This run uses the IHP SG13G2 PDK with a modified .lib file. The gates' delay, capacitance and power values were changed, so the results differ from those of the original IHP SG13G2. The other PDK files (.lef, .gds, wire RC) are unchanged.

`config.mk`:
```
export PLATFORM = ihp-sg13g2
export DESIGN_NAME = cpu_control_unit
export DESIGN_NICKNAME = d
export VERILOG_FILES = /design/src/rtl/cpu_control_unit.sv
export SDC_FILE = /design/constraint.sdc
export NUM_CORES = 1
export LEC_CHECK = 0
export ABC_AREA = 1
export BUFFER_PORTS_ARGS = -buffer_cell sg13g2_buf_2
export CORE_AREA = 20 20 83 86
export CTS_CLUSTER_SIZE = 8
export DETAILED_ROUTE_END_ITERATION = 6
export DIE_AREA = 0 0 103 106
export LIB_FILES = /design/modified/sg13g2_stdcell_typ_1p20V_25C.lib
export PLACE_DENSITY_LB_ADDON = 0.3
export SYNTH_ARGS = -nofsm -noshare
export SYNTH_HDL_FRONTEND = slang
export SYNTH_SLANG_ARGS = --single-unit
```
`constraint.sdc`:
```
create_clock -name clk -period 1.1 [get_ports clk]
set_input_delay 0.055 -clock clk [delete_from_list [all_inputs] [get_ports clk]]
set_output_delay 0.055 -clock clk [all_outputs]
set_load 0.03 [all_outputs]
```
`src/rtl/cpu_control_unit.sv`:
```
// cpu_control_unit -- SM83 control unit. It tracks the M-cycle step of the current
// instruction and decodes the opcode held in the parent's IR into per-M-cycle control signals.
// Latency: outputs are combinational from (instruction_register, step). The step counter
// advances on the clk edge where t_cycle==3.
// Backpressure: none. The parent commits IR load and PC increment on that same edge.
// Optional feature: define ILLEGAL_LOCK_EN to make illegal opcodes lock the CPU until reset.
// Ports:
//   clk, reset           - clock; synchronous active-high reset
//   t_cycle[1:0]         - T-cycle within the M-cycle, owned by the parent
//   instruction_register - opcode currently executing
//   pc_next              - 0 = hold PC, 1 = PC+1 at end of M-cycle
//   inst_load            - parent loads mem_data_in into IR at t_cycle==3
//   mem_enable/mem_write - bus access enable / write strobe (always read today)
module cpu_control_unit #(
  parameter int STEP_W = 3
) (
  input  logic       clk,
  input  logic       reset,
  input  logic [1:0] t_cycle,
  input  logic [7:0] instruction_register,
  output logic       pc_next,
  output logic       inst_load,
  output logic       mem_enable,
  output logic       mem_write
);

  logic [STEP_W-1:0] step_q;
  logic [STEP_W-1:0] step_d;
  logic [STEP_W-1:0] last_step;  // index of the fetch M-cycle for this opcode
  logic              fetch;
  logic              locked;

  // Instruction length decode. Unlisted opcodes are single-cycle (fetch only).
  always_comb begin
    last_step = '0;
    case (instruction_register)
      8'h06, 8'h0E, 8'h16, 8'h1E, 8'h26, 8'h2E, 8'h3E,
      8'hC6, 8'hCE, 8'hD6, 8'hDE, 8'hE6, 8'hEE, 8'hF6, 8'hFE:
        last_step = STEP_W'(1);
      8'h01, 8'h11, 8'h21, 8'h31:
        last_step = STEP_W'(2);
      default:
        last_step = '0;
    endcase
  end

`ifdef ILLEGAL_LOCK_EN
  // The lock takes effect once the illegal opcode sits in the IR, which is after its fetch.
  always_comb begin
    locked = 1'b0;
    case (instruction_register)
      8'hD3, 8'hDB, 8'hDD, 8'hE3, 8'hE4, 8'hEB,
      8'hEC, 8'hED, 8'hF4, 8'hFC, 8'hFD:
        locked = 1'b1;
      default:
        locked = 1'b0;
    endcase
  end
`else
  assign locked = 1'b0;
`endif

  // Treat any step at or beyond the last one as the fetch cycle. This also covers
  // unreachable out-of-range steps.
  assign fetch = (step_q >= last_step);

  always_comb begin
    mem_write = 1'b0;  // reserved for future store instructions
    if (locked) begin
      mem_enable = 1'b0;
      inst_load  = 1'b0;
      pc_next    = 1'b0;
    end else begin
      // Operand reads and the fetch cycle both read the byte at PC and advance PC.
      mem_enable = 1'b1;
      inst_load  = fetch;
      pc_next    = 1'b1;
    end
  end

  always_comb begin
    step_d = step_q;
    if (locked) begin
      step_d = '0;
    end else if (t_cycle == 2'd3) begin
      step_d = fetch ? '0 : step_q + STEP_W'(1);
    end
  end

  always_ff @(posedge clk) begin
    if (reset) begin
      step_q <= '0;
    end else begin
      step_q <= step_d;
    end
  end

endmodule

```
`ihp-sg13g2_excerpts/config.mk`:
```
# Some lines of ihp-sg13g2/config.mk
# The design's config.mk overrides what is set with ?=.
export DONT_USE_CELLS += \
sg13g2_lgcp_1 \
sg13g2_sighold \
sg13g2_slgcp_1 \
sg13g2_dfrbp_2
export IO_PLACER_V ?= Metal2
export IO_PLACER_H ?= Metal3
export MIN_ROUTING_LAYER    ?= Metal2
export MAX_ROUTING_LAYER    ?= Metal5
```
`ihp-sg13g2_excerpts/tech.lef`:
```
# Some lines of ihp-sg13g2/lef/sg13g2_tech.lef
LAYER Metal1
  TYPE ROUTING ;
  DIRECTION HORIZONTAL ;
  PITCH 0.42 ;
  WIDTH 0.16 ;
END Metal1
LAYER Metal2
  TYPE ROUTING ;
  DIRECTION VERTICAL ;
  PITCH 0.48 ;
  WIDTH 0.20 ;
END Metal2
LAYER Metal3
  TYPE ROUTING ;
  DIRECTION HORIZONTAL ;
  PITCH 0.42 ;
  WIDTH 0.20 ;
END Metal3
LAYER Metal4
  TYPE ROUTING ;
  DIRECTION VERTICAL ;
  PITCH 0.48 ;
  WIDTH 0.20 ;
END Metal4
LAYER Metal5
  TYPE ROUTING ;
  DIRECTION HORIZONTAL ;
  PITCH 0.42 ;
  WIDTH 0.20 ;
END Metal5
# Some lines of ihp-sg13g2/lef/sg13g2_stdcell.lef
SITE CoreSite
  CLASS CORE ;
  SIZE 0.48 BY 3.78 ;
END CoreSite
```
`ihp-sg13g2_excerpts/setRC.tcl`:
```
# Some lines of ihp-sg13g2/setRC.tcl
# Resistance in kohm and capacitance in pF, per um of wire. Final timing uses extracted values instead.
set_layer_rc -layer Metal2 -resistance 2.53519E-03 -capacitance 1.69121E-04
set_layer_rc -layer Metal3 -resistance 1.54329E-03 -capacitance 1.82832E-04
set_layer_rc -layer Metal4 -resistance 6.31424E-04 -capacitance 1.66454E-04
set_layer_rc -layer Metal5 -resistance 6.84051E-04 -capacitance 8.57431E-05
set_wire_rc -signal -resistance 2.07259E-03 -capacitance 1.73072E-04
set_wire_rc -clock -resistance 2.48603E-03 -capacitance 1.44812E-04
```
`ihp-sg13g2_excerpts/modified/cells.lib`:
```
/* modified .lib (not the original values) */
/* An excerpt, not the whole library; the values are the modified ones that the flow read. It holds,
   for a selection of cell families, the type with the most instances after synthesis (run 1). Some
   cells of the worst setup path after synthesis (run 1) are included. Delay tables are given for
   some arcs of that path, cut to the rows and columns near its slews and loads. Further tables are
   examples, with their first few index points only. Other cells, attributes and tables are omitted.
   */
/* /design/modified/sg13g2_stdcell_typ_1p20V_25C.lib (modified) */
library (sg13g2_stdcell_typ_1p20V_25C) {
  delay_model : table_lookup;
  capacitive_load_unit (1,pf);
  leakage_power_unit : "1pW";
  time_unit : "1ns";
  voltage_unit : "1V";
  nom_voltage : 1.2;
  power_lut_template (POWER_7x7ds1) {
    variable_1 : input_transition_time;
    variable_2 : total_output_net_capacitance;
  }
  lu_table_template (TIMING_DELAY_7x7ds1) {
    variable_1 : input_net_transition;
    variable_2 : total_output_net_capacitance;
  }
  power_lut_template (passive_POWER_7x1ds1) {
    variable_1 : input_transition_time;
  }
  cell (sg13g2_buf_1) {
    area : 7.2576;
    cell_leakage_power : 229.459;
    pin (X) {
      direction : "output";
      function : "A";
      timing () {
        related_pin : "A";
        timing_sense : positive_unate;
        timing_type : combinational;
        cell_rise (TIMING_DELAY_7x7ds1) {
          index_1 ("0.0186, 0.0966, 0.174");
          index_2 ("0.001, 0.0234");
          values ( \
            "0.057653, 0.133765", \
            "0.0962502, 0.173104", \
            "0.120394, 0.198104" \
          );
        }
      }
    }
    pin (A) {
      direction : "input";
      capacitance : 0.00344035;
      rise_capacitance : 0.00348495;
      fall_capacitance : 0.00339576;
    }
  }
  cell (sg13g2_dfrbpq_1) {
    area : 48.9888;
    cell_leakage_power : 1056.77;
    pin (Q) {
      direction : "output";
      function : "IQ";
      timing () {
        related_pin : "CLK";
        timing_sense : non_unate;
        timing_type : rising_edge;
        cell_fall (TIMING_DELAY_7x7ds1) {
          index_1 ("0.0186, 0.0966");
          index_2 ("0.001, 0.0234");
          values ( \
            "0.219085, 0.296948", \
            "0.272489, 0.350531" \
          );
        }
      }
    }
    pin (CLK) {
      direction : "input";
      capacitance : 0.00373907;
      rise_capacitance : 0.00400862;
      fall_capacitance : 0.00342459;
      internal_power () {
        rise_power (passive_POWER_7x1ds1) {
          index_1 ("0.0186, 0.0966");
          values ( \
            "0.00773276, 0.00746235" \
          );
        }
      }
    }
    pin (D) {
      direction : "input";
      capacitance : 0.00191649;
      rise_capacitance : 0.00190287;
      fall_capacitance : 0.00193012;
    }
    pin (RESET_B) {
      direction : "input";
      capacitance : 0.00686699;
      rise_capacitance : 0.0068804;
      fall_capacitance : 0.00685581;
    }
    ff (IQ,IQN) {
      clear : "RESET_B'";
      clocked_on : "CLK";
      next_state : "D";
    }
  }
  cell (sg13g2_inv_1) {
    area : 5.4432;
    cell_leakage_power : 80.0141;
    pin (Y) {
      direction : "output";
      function : "!(A)";
      timing () {
        related_pin : "A";
        timing_sense : negative_unate;
        timing_type : combinational;
        cell_rise (TIMING_DELAY_7x7ds1) {
          index_1 ("0.0186, 0.0966, 0.174");
          index_2 ("0.001, 0.0234");
          values ( \
            "0.0390729, 0.161304", \
            "0.0756835, 0.24202", \
            "0.0939727, 0.305957" \
          );
        }
      }
    }
    pin (A) {
      direction : "input";
      capacitance : 0.00298215;
      rise_capacitance : 0.00303597;
      fall_capacitance : 0.00292834;
    }
  }
  cell (sg13g2_inv_2) {
    area : 7.2576;
    pin (Y) {
      direction : "output";
      function : "!(A)";
      timing () {
        related_pin : "A";
        timing_sense : negative_unate;
        timing_type : combinational;
        cell_fall (TIMING_DELAY_7x7ds1) {
          index_1 ("0.0186, 0.0966, 0.174");
          index_2 ("0.001, 0.0468");
          values ( \
            "0.0328753, 0.136167", \
            "0.0650144, 0.222773", \
            "0.0816282, 0.287261" \
          );
        }
      }
    }
    pin (A) {
      direction : "input";
      capacitance : 0.00590188;
      rise_capacitance : 0.00600746;
      fall_capacitance : 0.00579628;
    }
  }
  cell (sg13g2_nand2_2) {
    area : 10.8864;
    cell_leakage_power : 285.859;
    pin (Y) {
      direction : "output";
      function : "!(A*B)";
      timing () {
        related_pin : "A";
        timing_sense : negative_unate;
        timing_type : combinational;
        cell_rise (TIMING_DELAY_7x7ds1) {
          index_1 ("0.0186, 0.0966, 0.174");
          index_2 ("0.001, 0.0468");
          values ( \
            "0.0402763, 0.170785", \
            "0.0767746, 0.254823", \
            "0.0944099, 0.321037" \
          );
        }
      }
      internal_power () {
        related_pin : "B";
        rise_power (POWER_7x7ds1) {
          index_1 ("0.0186, 0.0966, 0.174");
          index_2 ("0.001, 0.0468");
          values ( \
            "0.00268632, 0.00291852", \
            "0.00249029, 0.00272733", \
            "0.00267718, 0.0026747" \
          );
        }
      }
    }
    pin (A) {
      direction : "input";
      capacitance : 0.0065422;
      rise_capacitance : 0.00665054;
      fall_capacitance : 0.00643387;
    }
    pin (B) {
      direction : "input";
      capacitance : 0.00668436;
      rise_capacitance : 0.0069642;
      fall_capacitance : 0.00640452;
    }
  }
  cell (sg13g2_nor2_1) {
    area : 7.2576;
    cell_leakage_power : 199.846;
    pin (Y) {
      direction : "output";
      function : "!(A+B)";
      internal_power () {
        related_pin : "B";
        rise_power (POWER_7x7ds1) {
          index_1 ("0.0186, 0.0966, 0.174");
          index_2 ("0.001, 0.0234, 0.039");
          values ( \
            "0.00152439, 0.00180951, 0.00181122", \
            "0.00146746, 0.00163666, 0.0016609", \
            "0.00157262, 0.00162156, 0.00163455" \
          );
        }
      }
    }
    pin (A) {
      direction : "input";
      capacitance : 0.0040137;
      rise_capacitance : 0.00397608;
      fall_capacitance : 0.00405132;
    }
    pin (B) {
      direction : "input";
      capacitance : 0.00385316;
      rise_capacitance : 0.00395046;
      fall_capacitance : 0.00375585;
    }
  }
  cell (sg13g2_nor2b_2) {
    area : 12.7008;
    pin (Y) {
      direction : "output";
      function : "!(A+!B_N)";
      timing () {
        related_pin : "A";
        timing_sense : negative_unate;
        timing_type : combinational;
        cell_fall (TIMING_DELAY_7x7ds1) {
          index_1 ("0.0966, 0.174");
          index_2 ("0.001, 0.0468");
          values ( \
            "0.0444039, 0.138326", \
            "0.0558461, 0.177585" \
          );
        }
      }
    }
    pin (A) {
      direction : "input";
      capacitance : 0.00748658;
      rise_capacitance : 0.00769293;
      fall_capacitance : 0.00728024;
    }
    pin (B_N) {
      direction : "input";
      capacitance : 0.00353822;
      rise_capacitance : 0.00359703;
      fall_capacitance : 0.00347941;
    }
  }
  cell (sg13g2_nor3_2) {
    area : 16.3296;
    pin (Y) {
      direction : "output";
      function : "!(A+B+C)";
      timing () {
        related_pin : "C";
        timing_sense : negative_unate;
        timing_type : combinational;
        cell_rise (TIMING_DELAY_7x7ds1) {
          index_1 ("0.0186, 0.0966");
          index_2 ("0.001, 0.0468");
          values ( \
            "0.0523166, 0.286484", \
            "0.078566, 0.319608" \
          );
        }
      }
    }
    pin (A) {
      direction : "input";
      capacitance : 0.00760279;
      rise_capacitance : 0.00751596;
      fall_capacitance : 0.00768962;
    }
    pin (B) {
      direction : "input";
      capacitance : 0.00759238;
      rise_capacitance : 0.0075902;
      fall_capacitance : 0.00759454;
    }
    pin (C) {
      direction : "input";
      capacitance : 0.00735484;
      rise_capacitance : 0.00758096;
      fall_capacitance : 0.00712871;
    }
  }
  cell (sg13g2_tiehi) {
    area : 7.2576;
    cell_leakage_power : 70.8406;
    pin (L_HI) {
      direction : "output";
      function : "1";
    }
  }
}
```
# results with the modified .lib
# Cells and area after synthesis (run 1), for the excerpt's cell types
# synth_cells_by_type
cell_type	count	total_area_um2
nor2_1	8	58.1
nor2b_2	6	76.2
nand2_2	3	32.7
buf_1	3	21.8
inv_1	3	16.3
dfrbpq_1	2	98.0
nor3_2	1	16.3
inv_2	1	7.3
tiehi	1	7.3
other types (6)	12	119.8
all cells	40	453.6

# Cell delays on the worst setup path before layout (run 1)
# No wires, ideal clock.
# synth_path_start
path_kind	register -> register
launch_clk_at_ns	0.0000
# synth_path_arcs
cell_type	arc	edge_in_out	in_slew_ns	load_cap_pF	arc_delay_ns
dfrbpq_1	CLK -> Q	rise -> fall	0.0000	0.0070	0.2271
inv_1	A -> Y	fall -> rise	0.0449	0.0075	0.0913
nor2b_2	B_N -> Y	rise -> rise	0.0821	0.0036	0.1325
nor2b_2	B_N -> Y	rise -> rise	0.0420	0.0060	0.1184
inv_2	A -> Y	rise -> fall	0.0531	0.0143	0.0842
nor3_2	C -> Y	fall -> rise	0.0637	0.0077	0.1023
nor2b_2	A -> Y	rise -> fall	0.1073	0.0073	0.0594
nor2b_2	A -> Y	fall -> rise	0.0397	0.0019	0.0441
# synth_path_end
arrival_time_ns	0.8593
required_time_ns	0.9292
path_slack_ns	0.0699

# results with the modified .lib
==> impl_metrics.csv, run 1 <==
group,metric,value,unit
worst_setup_path,end_kind,"primary output",
route,avgViaCountPerCell,4.05,
timing,drv_slew,0,
timing,worst_slew_pin_slew,0.152,ns
layout,largest_reg_flops,2,
layout,final_cell_mix,"14 x buf_2, 8 x nor2_1, 7 x nor2b_2, 4 x tiehi",
power,power_per_cell_area,354,mW/mm²
power,p_leak,248,nW
synth,netlist_area,454,µm²
power,ir_drop,2420,µV
grt,grt_pass1_wl,1400,µm
floorplan,die_w,103,µm
timing,fin_hold_ws,0.140,ns
cts,clock_sinks,2,
layout,final_common_cell,"buf_2",
placed_design,hpwl,866,µm
placed_design,gp_congestion,0.496,
timing,fmax,845,MHz
timing,relSlewSlack,93.9,%
route,post_drt_wl_per_cell,17.1,µm
floorplan,ios,16,
route,wl_metal2,475,µm
synth,yosysSeqAreaShare,21.6,%
worst_setup_path,cp.required,1.04,ns
floorplan,core-area,0.00377,mm²
route,ant_nets,0,
worst_setup_path,crit_fanout,2,
grt,grt.overflow.total,0,
worst_setup_path,rrSetupSlack,-0.04,ns
run_status,violations,"setup timing",
worst_setup_path,worstPathArrival,1.13,ns
cts,h-tree-depth,1,
worst_setup_path,r2r-start,"step_q[0]$_SDFFE_PP0P_",
synth,ys_top_cells_by_area,"dfrbpq_1 22%, nor2b_2 17%, nor2_1 13%",
layout,fin_util,16.7,%
min_path,holdPathStages,3,
route,vias,227,
floorplan,die_h,106,µm
job,maxCapViolCount,0,
cts,cts_buffers,3,
layout,top_regs,"step_q (2)",
route,first_iter_violations,2,
grt,grtUsageTotal,1.36,%
timing,finalSetupViolCount,2,
floorplan,start_util,12.0,%
worst_setup_path,r2r-end,"step_q[0]$_SDFFE_PP0P_",
route,wl_metal3,481,µm
timing,period_minus_slack,1.18,ns
floorplan,nWellTaps,0,
layout,antenna_cells,0,
worst_setup_path,r2r_cells,9,
synth,synth_cell_types,15,
synth,syn_area_per_cell,11.3,µm²
synth,ys_warn_count,1,
floorplan,row_count,16,
synth,synthCells,40,
timing,setup_slack,-0.0833,ns
layout,drive_gt1_share,60.7,%
layout,regMostFlops,"step_q",
cts,cts_buffer_depth,2,
timing,fin_crit_sh,108,%
route,route.detailed.drc,0,
synth,yosys.area.top_type,"dfrbpq_1",
timing,drv_fanout,0,
cts,cts.clk_slew.worst_paths,0.03,ns
route,wl_metal4,0,µm
layout,area_growth,39.2,%
synth,ys_ff_latch,2,
cts,cts_tree,"built",
min_path,hp-start,"reset",
cts,cts-root-buf,"buf_2",
placed_design,portBuffers,12,
min_path,hold_path.class,"in -> reg",
grt,grt_pass1_vias,248,
route,wirelength,957,µm
worst_setup_path,path_class,"reg -> out",
grt,antenna_found_initial,0,
timing,rsz0062_at_grt,"true",
layout,final_nets,70,
cts,clock_latency,0.16,ns
timing,hold_viol_final,0,
run_status,status,"complete, but fails checks",
grt,grt_max_degree,5,
timing,clock_skew,0.00108,ns
synth,synth_top_area_share,21.6,%
worst_setup_path,start_kind,"flip-flop",
route,drt-pass1-iter-count,2,
floorplan,die-area,0.0109,mm²
min_path,whs_endpoint,"step_q[0]$_SDFFE_PP0P_",
==> cell usage after synthesis <==
library cell / number
nand2_1: 1
inv_2: 1
nor3_2: 1
dfrbpq_1: 2
inv_8: 1
nor2_1: 8
nor2b_2: 6
nor3_1: 2
buf_1: 3
inv_1: 3
nand2_2: 3
nor2_2: 3
tiehi: 1
tielo: 1
nor2b_1: 4
==> critical path, stage by stage (launching register included) <==
cell,delay [ns]
dfrbpq_1,0.25
nor2_1,0.08
nor2b_2,0.14
nor2_2,0.05
nor2b_2,0.08
inv_4,0.07
nor2_2,0.10
inv_4,0.08
buf_8,0.11
==> where the power goes <==
part	switching [mW]	total (mW)	internal, mW
Combinational	0.0329	0.0601	0.0272
Clock	0.0307	0.0933	0.0624
Sequential	0.000285	0.0701	0.0698
Total	0.0639	0.223	0.159
==> stage by stage <==
| stage | cell area [µm²] | std cells | setup slack [ns] | setup TNS (ns) | total power [mW] |
|---|---|---|---|---|---|
| finish | 631 | 56 | -0.0833 | -0.125 | 0.223 |
| global route | 631 | 56 | -0.166 | -0.358 | 0.242 |
| CTS | 628 | 56 | -0.117 | -0.201 | 0.227 |
| detailed placement | 562 | 52 | -0.0154 | -0.0215 | 0.125 |
| global placement | 562 | 52 | 0.00442 | 0 | 0.125 |
| floorplan | 475 | 43 | 0.0699 | 0 | 0.104 |
==> area by class of cell <==
cell class / instances / area (µm²)
flip-flops and latches: 2 / 99.8
multi-input cells: 28 / 281
tie cells: 5 / 36.3
repair buffers: 13 / 131
clock buffers: 3 / 27.2
inverters: 5 / 56.2
fillers: 292 / 3140
==> routing by layer <==
metal   part of all wire [%]  GRT usage (%)  up-vias
Metal1                     -              -      143
Metal2                    50           2.57       84
Metal3                    50           2.80        0
Metal4                     0              0        0
Metal5                     0              0        -
==> worst max-delay path by stage <==
stage / depth (start not counted) / from / to / slack, ns
2_1_floorplan: 7 / step_q[1]$_SDFFE_PP0P_ / step_q[0]$_SDFFE_PP0P_ / 0.07
3_3_place_gp: 7 / step_q[1]$_SDFFE_PP0P_ / step_q[1]$_SDFFE_PP0P_ / 0.004
3_5_place_dp: 7 / step_q[1]$_SDFFE_PP0P_ / step_q[1]$_SDFFE_PP0P_ / -0.02
4_1_cts: 8 / step_q[0]$_SDFFE_PP0P_ / inst_load / -0.12
5_1_grt: 8 / step_q[0]$_SDFFE_PP0P_ / inst_load / -0.17
6_report: 8 / step_q[0]$_SDFFE_PP0P_ / inst_load / -0.08
==> kinds of logic (layout without fill, tap and decap cells) <==
family                 count (synthesis)  count (layout)  synth area share (%)
flip-flops                             2               2                  21.6
other                                  2               5                  3.20
AND/OR/NAND/NOR                       28              28                  61.2
buffers and inverters                  8              21                  14.0
==> timing repair <==
action / 4_1_cts / 5_1_grt
resized for setup: 7 / 1
setup buffers: 1 / 0
hold buffers: 0 / 0
pin swaps: 3 / 2
setup endpoints to repair: 3 / 3
(Power assumes the default switching activity.)
==> inputs of run 2 (changes only) <==
--- a/config.mk
+++ b/config.mk
@@ -5,7 +5,6 @@
 export SDC_FILE = /design/constraint.sdc
 export NUM_CORES = 1
 export LEC_CHECK = 0
-export ABC_AREA = 1
 export BUFFER_PORTS_ARGS = -buffer_cell sg13g2_buf_2
 export CORE_AREA = 20 20 83 86
 export CTS_CLUSTER_SIZE = 8
@@ -16,3 +15,4 @@
 export SYNTH_ARGS = -nofsm -noshare
 export SYNTH_HDL_FRONTEND = slang
 export SYNTH_SLANG_ARGS = --single-unit
+export TNS_END_PERCENT = 10
# results with the modified .lib
==> impl_metrics.csv, run 2 <==
group,metric,value,unit
worst_setup_path,rrSetupSlack,-0.48,ns
cts,h-tree-depth,1,
timing,finalSetupViolCount,3,
route,avgViaCountPerCell,4.26,
worst_setup_path,r2r-end,"step_q[0]$_SDFFE_PP0P_",
synth,netlist_area,328,µm²
timing,drv_slew,0,
synth,synth_flop_cell,"dfrbpq_1",
layout,final_cell_mix,"16 x buf_2, 5 x buf_1, 4 x tiehi, 3 x nand2_1",
run_status,violations,"setup timing",
cts,cts-root-buf,"buf_2",
worst_setup_path,end_kind,"primary output",
run_status,status,"complete, but fails checks",
worst_setup_path,crit_path_cell_trace,"inv_4 -> nand4_1 -> a221oi_1 -> o21ai_1 -> buf_2 -> buf_1 -> buf_2",
placed_design,place_worst_setup_slack,-0.484,ns
grt,grt_pass1_wl,1530,µm
floorplan,row_count,16,
power,pwr-share-comb,20.2,%
power,switching_share,27.5,%
timing,fin_crit_sh,151,%
layout,final_nets,61,
grt,grt_max_degree,4,
layout,final_common_cell,"buf_2",
synth,synthCells,26,
timing,relSlewSlack,89.4,%
cts,clock_sinks,2,
worst_setup_path,cpMaxStageDelayCell,"a221oi_1",
grt,grt_pass1_vias,240,
cts,cts_buffer_depth,2,
power,power_per_cell_area,410,mW/mm²
route,wirelength,972,µm
layout,area_growth,55.8,%
synth,ys_ff_latch,2,
cts,clock_latency,0.17,ns
power,finalPower,210,µW
worst_setup_path,worstPathArrival,1.60,ns
cts,cts_tree,"built",
route,post_drt_wl_per_cell,20.7,µm
layout,top_regs,"step_q (2)",
timing,rsz0062_at_grt,"true",
synth,synth_top_area_share,29.8,%
synth,yosys.area.top_type,"dfrbpq_1",
layout,antenna_cells,0,
route,ant_nets,0,
route,drt-pass1-iter-count,2,
floorplan,nWellTaps,0,
timing,setup_slack,-0.557,ns
layout,largest_reg_flops,2,
min_path,hold_path.class,"in -> reg",
power,power.share.clock,46.4,%
synth,ys_top_cells_by_area,"dfrbpq_1 30%, buf_1 6.6%, inv_4 6.6%",
grt,grtUsageTotal,1.52,%
power,p_int,152,µW
grt,antenna_found_initial,0,
cts,cts.clk_slew.worst_paths,0.03,ns
route,first_iter_violations,2,
placed_design,hpwl,844,µm
synth,yosysSeqAreaShare,29.8,%
floorplan,die_w,103,µm
cts,post-cts-setup-buffers,0,
floorplan,die_h,106,µm
layout,fin_util,13.6,%
power,seqPwrFrac,33.4,%
timing,hold_viol_final,0,
synth,ys_warn_count,1,
timing,fmax,604,MHz
timing,fin_tns_setup,-1.49,ns
cts,hold_buffers,0,
timing,drv_fanout,0,
timing,worst_slew_pin_slew,0.266,ns
placed_design,gp_congestion,0.498,
worst_setup_path,cp.required,1.04,ns
min_path,hp-start,"reset",
worst_setup_path,crit_path_max_incr_delay,0.38,ns
placed_design,portBuffers,12,
floorplan,ios,16,
floorplan,core-area,0.00377,mm²
worst_setup_path,crit_fanout,3,
floorplan,die-area,0.0109,mm²
worst_setup_path,path_common_cell,"buf_2",
cts,cts_buffers,3,
layout,regMostFlops,"step_q",
worst_setup_path,r2r-start,"step_q[0]$_SDFFE_PP0P_",
worst_setup_path,r2r_cells,6,
power,ir_drop,2850,µV
timing,clock_skew,0.00168,ns
worst_setup_path,start_kind,"flip-flop",
power,power_switching,57.6,µW
min_path,holdPathStages,3,
power,p_leak,254,nW
grt,grt.overflow.total,0,
timing,period_minus_slack,1.66,ns
synth,synth_cell_types,18,
route,vias,200,
job,maxCapViolCount,0,
floorplan,start_util,8.70,%
layout,drive_gt1_share,40.4,%
synth,syn_area_per_cell,12.6,µm²
synth,synth_common_cells,"3 x buf_1, 3 x nand2_1",
min_path,whs_endpoint,"step_q[1]$_SDFFE_PP0P_",
worst_setup_path,path_class,"reg -> out",
route,route.detailed.drc,0,
run 2: cell types whose count changed after synthesis, moves of 3 or more:
cell / change
nor2b_2: -6
nor2_2: -3
nor2b_1: -3
nand2_2: -3
nor2_1: -8
run 2: cell families after synthesis:
logic type | Yosys count | share of synthesized area [%]
simple gates | 11 | 33.7
flops | 2 | 29.8
other cells | 2 | 4.42
buf+inv | 6 | 14.9
compound gates | 4 | 12.7
xor+xnor | 1 | 4.42
run 2: worst max-delay path, delay by kind of cell, from the launching register on:
| kind | cells | cell delay (ns) |
|---|---|---|
| AO/OA/AOI/OAI | 2 | 0.56 |
| buffers and inverters | 4 | 0.42 |
| flip-flops | 1 | 0.28 |
| AND/OR/NAND/NOR | 1 | 0.18 |
run 2: worst max-delay path by stage:
stage / to / start / slack (ns) / depth (start not counted)
final: inst_load / step_q[0]$_SDFFE_PP0P_ / -0.56 / 7
after global routing: inst_load / step_q[0]$_SDFFE_PP0P_ / -0.80 / 7
after CTS: inst_load / step_q[0]$_SDFFE_PP0P_ / -0.55 / 7
after detailed placement: step_q[0]$_SDFFE_PP0P_ / step_q[0]$_SDFFE_PP0P_ / -0.48 / 6
after global placement: step_q[0]$_SDFFE_PP0P_ / step_q[0]$_SDFFE_PP0P_ / -0.50 / 6
after floorplan: step_q[0]$_SDFFE_PP0P_ / step_q[0]$_SDFFE_PP0P_ / -0.84 / 5
run 2: layer usage:
layer / share of wire [%] / vias to the layer above / global-route usage, % / routed length [µm]
Metal5: 0 / - / 0 / 0
Metal4: 0 / 0 / 0 / 0
Metal3: 45 / 0 / 2.21 / 439
Metal2: 55 / 77 / 4.18 / 532
Metal1: - / 123 / - / -
run 2: per-stage QoR:
stage          cells  hold slack, ns  cell area, µm²
2_1_floorplan     29           0.280             350
3_3_place_gp      44           0.390             483
3_5_place_dp      44           0.398             483
4_1_cts           47           0.220             512
5_1_grt           47           0.250             512
6_report          47           0.226             512
run 2: layout make-up:
type                       count  area [µm²]
multi-input combinational     16         167
timing repair buffer          18         154
inverter                       3        27.2
sequential                     2        99.8
fill                         292        3260
tie                            5        36.3
clock buffer                   3        27.2
run 2: power groups by stage:
| stage | combinational (mW) | clock, mW | sequential, mW |
|---|---|---|---|
| floorplan | 0.0193 | 0 | 0.0706 |
| global placement | 0.0418 | 0 | 0.0705 |
| detailed placement | 0.0419 | 0 | 0.0705 |
| CTS | 0.0420 | 0.0976 | 0.0700 |
| global route | 0.0472 | 0.108 | 0.0700 |
| finish | 0.0423 | 0.0973 | 0.0701 |
run 2: what timing repair did:
item	CTS	global route
endpoints found under the setup margin	3	3
pin swaps	1	0
resized for setup	1	0
endpoints found under the hold margin	0	0
==> inputs of run 3 (changes only) <==
--- a/config.mk
+++ b/config.mk
@@ -12,6 +12,8 @@
 export DIE_AREA = 0 0 103 106
 export LIB_FILES = /design/modified/sg13g2_stdcell_typ_1p20V_25C.lib
 export PLACE_DENSITY_LB_ADDON = 0.3
+export SKIP_LAST_GASP = 1
+export SLEW_MARGIN = 30
 export SYNTH_ARGS = -nofsm -noshare
 export SYNTH_HDL_FRONTEND = slang
 export SYNTH_SLANG_ARGS = --single-unit
==> constraint.sdc (replaced) <==
create_clock -name clk -period 1.8 [get_ports clk]
set_input_delay 0.09 -clock clk [delete_from_list [all_inputs] [get_ports clk]]
set_output_delay 0.09 -clock clk [all_outputs]
set_load 0.03 [all_outputs]
# results with the modified .lib
==> impl_metrics.csv, run 3 (same netlist as run 2, synthesis figures left out) <==
group,metric,value,unit
run_status,status,"complete, no violations",
worst_setup_path,r2r_cells,6,
power,seqPwrFrac,34.0,%
layout,layout.cell_area.non_filler,497,µm²
worst_setup_path,worstPathArrival,1.61,ns
layout,final_nets,57,
cts,cts-root-buf,"buf_2",
grt,grt_max_degree,5,
route,post_drt_wl_per_cell,22.5,µm
worst_setup_path,end_kind,"flip-flop",
grt,grt.overflow.total,0,
timing,fin_tns_setup,0,ns
layout,final_cell_mix,"15 x buf_2, 4 x tiehi, 3 x nand2_1",
layout,final_common_cell,"buf_2",
power,p_int,93.1,µW
timing,fin_hold_ws,0.269,ns
floorplan,nWellTaps,0,
floorplan,ios,16,
job,maxCapViolCount,0,
timing,period_minus_slack,1.66,ns
worst_setup_path,cp.required,1.75,ns
grt,grt_pass1_wl,1510,µm
grt,use_metal2,3.49,%
cts,cts_buffers,3,
min_path,hp-start,"reset",
layout,top_regs,"step_q (2)",
worst_setup_path,r2r-start,"step_q[0]$_SDFFE_PP0P_",
route,wirelength,966,µm
power,ir_drop,651,µV
min_path,hold_path.class,"in -> reg",
floorplan,die-area,0.0109,mm²
power,power_per_cell_area,254,mW/mm²
cts,h-tree-depth,1,
timing,finalSetupViolCount,0,
timing,fmax,604,MHz
timing,setup_slack,0.145,ns
worst_setup_path,endpoint,"step_q[0]$_SDFFE_PP0P_",
floorplan,row_count,16,
power,power.share.clock,45.3,%
timing,rsz0062_at_grt,"false",
layout,antenna_cells,0,
route,ant_nets,0,
timing,relSlewSlack,89.1,%
placed_design,gp_congestion,0.493,
power,switching_share,26.1,%
cts,clock_sinks,2,
worst_setup_path,path_class,"reg -> reg",
route,first_iter_violations,0,
power,p_leak,254,nW
layout,drive_gt1_share,44.2,%
grt,grtUsageTotal,1.44,%
route,vias,197,
layout,fin_util,13.2,%
placed_design,hpwl,876,µm
floorplan,start_util,8.70,%
grt,top_usage_layer,"Metal2",
layout,final_cells,43,
route,avgViaCountPerCell,4.58,
timing,hold_viol_final,0,
placed_design,placed_cell_area,452,µm²
worst_setup_path,rrSetupSlack,0.14,ns
floorplan,die_h,106,µm
grt,metal4_usage,0,%
timing,clock_skew,0.000104,ns
cts,cts_buffer_depth,2,
route,route.detailed.drc,0,
worst_setup_path,startpoint,"step_q[0]$_SDFFE_PP0P_",
grt,grt_pass1_vias,246,
worst_setup_path,start_kind,"flip-flop",
worst_setup_path,crit_fanout,3,
layout,regMostFlops,"step_q",
timing,fin_crit_sh,92.0,%
placed_design,portBuffers,12,
worst_setup_path,r2r-end,"step_q[0]$_SDFFE_PP0P_",
cts,clock_latency,0.16,ns
power,pwr-share-comb,20.8,%
cts,hold_buffers,0,
cts,cts_tree,"built",
layout,area_growth,51.4,%
power,finalPower,126,µW
grt,antenna_found_initial,0,
cts,cts.clk_slew.worst_paths,0.03,ns
placed_design,dp.cells,40,
floorplan,die_w,103,µm
timing,drv_fanout,0,
floorplan,core-area,0.00377,mm²
timing,drv_slew,0,
layout,largest_reg_flops,2,
grt,metal3_usage,2.40,%
route,drt-pass1-iter-count,1,
power,power_switching,32.9,µW
timing,worst_slew_pin_slew,0.272,ns
placed_design,place_worst_setup_slack,0.0672,ns
-- run 3: cell count changes in the layout (fill, tap and decap cells not counted) --
cell / before / now
buf_1: 5 / 1
buf_2: 16 / 15
buf_8: 0 / 1
-- run 3: power by group through the flow --
stage | registers [mW] | logic, mW | clock network [mW]
2_1_floorplan | 0.0432 | 0.0118 | 0
3_3_place_gp | 0.0431 | 0.0239 | 0
3_5_place_dp | 0.0431 | 0.0241 | 0
4_1_cts | 0.0427 | 0.0248 | 0.0594
5_1_grt | 0.0428 | 0.0285 | 0.0637
6_report | 0.0429 | 0.0262 | 0.0571
-- run 3: layout make-up --
type / count / area, µm²
clock buffer: 3 / 27.2
fill: 297 / 3280
inverter: 3 / 27.2
multi-input combinational: 16 / 167
sequential: 2 / 99.8
tie: 5 / 36.3
timing repair buffer: 14 / 140
-- run 3: worst max-delay path, stage by stage, from the launching register on --
cell and delay (ns):
dfrbpq_2 0.28, inv_4 0.05, nand4_1 0.19, a221oi_1 0.41
o21ai_1 0.18, buf_2 0.17, o21ai_1 0.18
-- run 3: worst min path at each step --
stage / end / cells after the start
after global routing: step_q[1]$_SDFFE_PP0P_ / 3
after floorplan: step_q[0]$_SDFFE_PP0P_ / 2
final: step_q[1]$_SDFFE_PP0P_ / 3
after global placement: step_q[0]$_SDFFE_PP0P_ / 3
after CTS: step_q[1]$_SDFFE_PP0P_ / 3
after detailed placement: step_q[0]$_SDFFE_PP0P_ / 3
-- run 3: repair_timing --
| action | CTS | global route |
|---|---|---|
| resized for setup | 0 | 2 |
| pin swaps | 0 | 1 |
| setup endpoints to repair | 1 | 1 |
| setup buffers | 1 | 0 |
-- run 3: layer usage --
layer   vias up  routed length (µm)
Metal3        0                 492
Metal4        0                   0
Metal2       82                 473
Metal1      115                   -
Metal5        -                   0
